**config.mk**
```make
export PLATFORM = asap7
export DESIGN_NAME = lpc_lattice_synth
export DESIGN_NICKNAME = d
export VERILOG_FILES = /design/src/rtl/lpc_lattice_synth.sv
export SDC_FILE = /design/constraint.sdc
export NUM_CORES = 2
export LEC_CHECK = 0
export ABC_AREA = 1
export BUFFER_PORTS_ARGS = -buffer_cell BUFx4_ASAP7_75t_R
export CAP_MARGIN = 20
export CORE_MARGIN = 2
export CORE_UTILIZATION = 45
export CORNER = TC
export DETAILED_ROUTE_END_ITERATION = 8
export PLACE_DENSITY = 0.63
export SLEW_MARGIN = 0
export SYNTH_ARGS = -nofsm -noshare
export SYNTH_HDL_FRONTEND = slang
export SYNTH_SLANG_ARGS = --single-unit
export TNS_END_PERCENT = 50
```
**constraint.sdc**
```tcl
# times in ps, capacitances in fF
create_clock -name clk -period 2200 [get_ports clk]
set_input_delay 110 -clock clk [delete_from_list [all_inputs] [get_ports clk]]
set_output_delay 110 -clock clk [all_outputs]
set_load 5 [all_outputs]
```
**src/rtl/lpc_lattice_synth.sv**
```systemverilog
// All-pole lattice synthesis filter, one stage per clock, Q1.31 reflection coefficients.
// Optional feature: define LPC_LATTICE_SAT_EN to saturate f'/b_m instead of wrapping.
`default_nettype none

module lpc_lattice_synth #(
  parameter int ORDER  = 10,
  parameter int DATA_W = 16,
  parameter int K_W    = 32
) (
  input  logic                             clk,
  input  logic                             rst_n,
  input  logic                             k_wr,
  input  logic [$clog2(ORDER+1)-1:0]       k_addr,
  input  logic signed [K_W-1:0]            k_data,
  input  logic                             state_clr,
  input  logic                             in_valid,
  output logic                             in_ready,
  input  logic signed [DATA_W-1:0]         in_data,
  output logic                             out_valid,
  input  logic                             out_ready,
  output logic signed [DATA_W-1:0]         out_data
);

  localparam int AW  = $clog2(ORDER+1);
  localparam int P_W = DATA_W + K_W;
  localparam int S_W = DATA_W + 2;
  localparam logic signed [P_W-1:0] RND_HALF = P_W'(1) <<< (K_W-2);

  typedef enum logic [1:0] {
    IDLE = 2'd0,
    RUN  = 2'd1,
    OUT  = 2'd2
  } state_t;

  state_t state, state_nxt;

  logic signed [K_W-1:0]    k_reg [1:ORDER];
  logic signed [DATA_W-1:0] b_reg [0:ORDER-1];
  logic signed [DATA_W-1:0] f_reg;
  logic [AW-1:0]            m;

  logic signed [K_W-1:0]    k_cur;
  logic signed [DATA_W-1:0] b_prev, f_new, b_new;
  logic signed [P_W-1:0]    rnd_f, rnd_b;
  logic signed [S_W-1:0]    sum_f, sum_b;
  logic                     accept;

  function automatic logic signed [DATA_W-1:0] reduce(input logic signed [S_W-1:0] s);
`ifdef LPC_LATTICE_SAT_EN
    logic signed [S_W-1:0] s_max, s_min;
    s_max = S_W'((1 <<< (DATA_W-1)) - 1);
    s_min = -S_W'(1 <<< (DATA_W-1));
    if (s > s_max)      return s_max[DATA_W-1:0];
    else if (s < s_min) return s_min[DATA_W-1:0];
    else                return DATA_W'(s);
`else
    return DATA_W'(s);
`endif
  endfunction

  assign in_ready  = (state == IDLE) && rst_n;
  assign out_valid = (state == OUT);
  assign accept    = in_valid && in_ready;

  // One lattice stage: forward path first, then the backward path uses the fresh f'.
  always_comb begin
    k_cur  = k_reg[m];
    b_prev = b_reg[m - AW'(1)];
    rnd_f  = (P_W'(k_cur) * P_W'(b_prev) + RND_HALF) >>> (K_W-1);
    sum_f  = S_W'(f_reg) - S_W'(rnd_f);
    f_new  = reduce(sum_f);
    rnd_b  = (P_W'(k_cur) * P_W'(f_new) + RND_HALF) >>> (K_W-1);
    sum_b  = S_W'(b_prev) + S_W'(rnd_b);
    b_new  = reduce(sum_b);
  end

  always_ff @(posedge clk) begin
    if (!rst_n) state <= IDLE;
    else        state <= state_nxt;
  end

  always_comb begin
    state_nxt = state;
    case (state)
      IDLE:    if (accept) state_nxt = RUN;
      RUN:     if (m == AW'(1)) state_nxt = OUT;
      OUT:     if (out_ready) state_nxt = IDLE;
      default: state_nxt = IDLE;
    endcase
  end

  always_ff @(posedge clk) begin
    if (!rst_n) begin
      for (int i = 1; i <= ORDER; i++) k_reg[i] <= '0;
      for (int i = 0; i < ORDER; i++)  b_reg[i] <= '0;
      f_reg    <= '0;
      m        <= '0;
      out_data <= '0;
    end else begin
      case (state)
        IDLE: begin
          if (k_wr && (k_addr != '0) && (k_addr <= AW'(ORDER)))
            k_reg[k_addr] <= k_data;
          if (state_clr)
            for (int i = 0; i < ORDER; i++) b_reg[i] <= '0;
          if (accept) begin
            f_reg <= in_data;
            m     <= AW'(ORDER);
          end
        end
        RUN: begin
          f_reg <= f_new;
          m     <= m - AW'(1);
          // b_ORDER feeds no later stage, so it is never stored.
          if (m < AW'(ORDER)) b_reg[m] <= b_new;
          if (m == AW'(1)) begin
            b_reg[0] <= f_new;
            out_data <= f_new;
          end
        end
        default: ;
      endcase
    end
  end

endmodule

`default_nettype wire

```
==> impl_metrics.py <==
metrics = {
    "logic_synthesis": {
        "async_reset_ff_share_pct": 0,
        "synth-simple-area-share_pct": 21.2,
        "synth_cell_types": 47,
        "synth_comb_area_leader": "simple AND/OR/NAND/NOR gates",
        "synth_xor_area_share_pct": 5.86,
        "syn-num-nets": 8995,
        "syn-cell-area_um2": 882,
        "synthAdderAreaFrac_pct": 20.6,
        "yosysWarnings": 6,
        "synth_compound_area_share_pct": 20.3,
        "synth.area.top_cells": "FAx1 20%, DFFHQNx1 17%, INVx1 11%",
        "synth_seq_cells": 522,
        "yosysMostFrequentCell": "INVx1",
        "ys_seq_area_share_pct": 17.3,
        "yosysTopAreaCell": "FAx1",
        "synthTopCellsByCount": "2233 x INVx1, 880 x FAx1, 738 x NOR2x1, 647 x AND2x2, 522 x DFFHQNx1",
        "synth.avg_cell_area_um2": 0.109,
        "synth_ff_type": "DFFHQNx1",
        "synth_top_area_share_pct": 20.4,
        "netlist_instances": 8057,
    },
    "die": {
        "initial_core_util_pct": 45.4,
        "die_h_um": 48.3,
        "die-area_um2": 2330,
        "rows": 163,
        "core_area_um2": 1940,
        "ios": 76,
        "die_width_um": 48.3,
    },
    "clock_tree": {
        "path_clk_slew_ps": 24,
        "cts_root_buf": "BUFx16f",
        "insertion_delay_ps": 92,
        "cts_buffer_depth": 3,
        "cts_buffers": 26,
        "h-tree-depth": 1,
        "cts_tree": "built",
        "clock_sinks": 522,
    },
    "routing": {
        "drt_iter0_markers": 1603,
        "totalWireLength_mm": 25.6,
        "wl_m4_mm": 4.04,
        "route.m3.wl_mm": 12.7,
        "ant_nets": 0,
        "route.vias.total": 69031,
        "via_per_inst": 7.58,
        "first_pass_iters": 5,
        "wl_m2_mm": 8.17,
        "post_drt_wl_per_cell_um": 2.82,
        "drc": 0,
    },
    "finish": {
        "areaGrowthSynthToFinish_pct": 11.6,
        "multi_input_area_um2": 604,
        "n_antenna_cell": 0,
        "largest_reg_flops": 320,
        "fin_nets": 9612,
        "n_fill_cell": 10202,
        "ff_latch_area_um2": 152,
        "drive_above_1_share_pct": 27.7,
    },
    "worst_setup_path": {
        "crit_type": "register to register",
        "cp_common_cell": "FAx1",
        "crit_arrival_ps": 2332,
        "critPathMaxFanout": 11,
        "end_kind": "register",
        "crit_required_ps": 2276,
        "max_stage_delay_ps": 72,
        "worst_setup_path_start_kind": "register",
        "slowest_stage": "DFFHQNx1",
    },
    "sta": {
        "rsz0062_at_grt": "yes",
        "fin_ws_ps": -56.2,
        "relSlewSlack_pct": 11.0,
        "tightest_slew_ps": 285,
        "fin_skew_ps": 12.1,
        "hold_violations": 0,
        "period_share_pct": 103,
        "finalCriticalPeriod_ps": 2256,
        "drv_slew": 0,
        "tns_ps": -4617,
        "hold_ws_ps": 53.4,
        "fmax_ghz": 0.443,
        "setup_viol": 138,
    },
    "place": {
        "dp_hpwl_mm": 20.0,
        "numPortBuffers": 75,
        "gp_congestion": 0.653,
    },
    "grt": {
        "grt_pass1_vias": 63930,
        "grt_pass1_wl_mm": 37.7,
        "grt_max_degree": 86,
        "grtUsageTotal_pct": 13.0,
        "overflow": 0,
    },
    "outcome": {
        "violations": "negative setup slack",
        "run_status": "finished, violations left",
    },
    "run": {
        "max_cap_violations": 0,
    },
    "worst_hold_path": {
        "hp-class": "register to register",
    },
}
-- cells in the final DEF, fill, tap and decap left out, types with 69 or more instances in the layout --
cell type / synthesis / layout
BUFx6f: 4 / 159
DFFHQNx1: 522 / 519
BUFx4: 0 / 76
OAI21x1: 217 / 217
NOR2x1: 738 / 720
OA21x2: 188 / 188
AND3x1: 116 / 108
AO22x1: 237 / 237
XOR2x2: 285 / 289
AOI21x1: 176 / 176
AO32x1: 248 / 243
AO21x1: 358 / 352
INVx1: 2233 / 2200
OAI22x1: 69 / 69
NAND2x1: 424 / 409
AND2x2: 647 / 630
BUFx3: 12 / 743
FAx1: 880 / 880
-- cell type report --
class | count | share of cell area [%]
multi-input cells | 4861 | 61.3
flip-flops and latches | 522 | 15.5
repair buffers | 1009 | 10.2
inverters | 2254 | 10.1
clock buffers | 36 | 1.42
well taps | 408 | 1.21
clock inverters | 11 | 0.215
-- logic make-up after synthesis --
family / count (synthesis)
simple gates: 2060
flops: 522
fa+ha+maj: 895
buf+inv: 2682
xor+xnor: 322
compound gates: 1576
-- per-layer routing --
layer	up-vias	track usage (%)	part of all wire [%]
M7	-	0	0
M6	0	0	0.086
M5	24	2.07	2.5
M4	394	4.28	16
M3	5434	27.5	50
M2	39421	29.4	32
M1	23758	-	-
-- worst max-delay path, delay by kind of cell, from the launching register on --
kind	cells	cell delay, ps
compound gates	27	605
simple gates	14	262
flops	1	72
fa+ha+maj	14	648
buf+inv	22	478
xor+xnor	3	141
-- final timing paths --
check / slack (ps) / cells past startpoint / end / start
max: -56 / 80 / b_reg[4][8]$_SDFFCE_PN0P_ / m[1]$_SDFFE_PN0P_
min: 53 / 1 / b_reg[6][7]$_SDFFCE_PN0P_ / b_reg[6][7]$_SDFFCE_PN0P_
max reg2reg: -56 / 80 / b_reg[4][8]$_SDFFCE_PN0P_ / m[1]$_SDFFE_PN0P_
min reg2reg: 53 / 1 / b_reg[6][7]$_SDFFCE_PN0P_ / b_reg[6][7]$_SDFFCE_PN0P_
-- what timing repair did --
action / CTS / global route
pin swaps: 154 / 169
hold buffers: 0 / 0
resized for setup: 124 / 60
gates cloned: 11 / 5
setup buffers: 66 / 34
setup endpoints to repair: 141 / 160
endpoints found under the hold margin: 0 / 0
-- per-stage QoR --
| step | utilization, % | cells | area (um^2) | setup WS, ps |
|---|---|---|---|---|
| after global routing | 50.6 | 9101 | 984 | -123 |
| after global placement | 48.9 | 8935 | 950 | -53.6 |
| after detailed placement | 48.9 | 8938 | 950 | -64.3 |
| final | 50.6 | 9101 | 984 | -56.2 |
| after CTS | 50.3 | 9062 | 978 | -22.9 |
| after floorplan | - | 8057 | 884 | 0.173 |
Power is left out: the tool's default activity adds up to more than one toggle a clock period on the data nets, which glitch-free logic cannot reach.
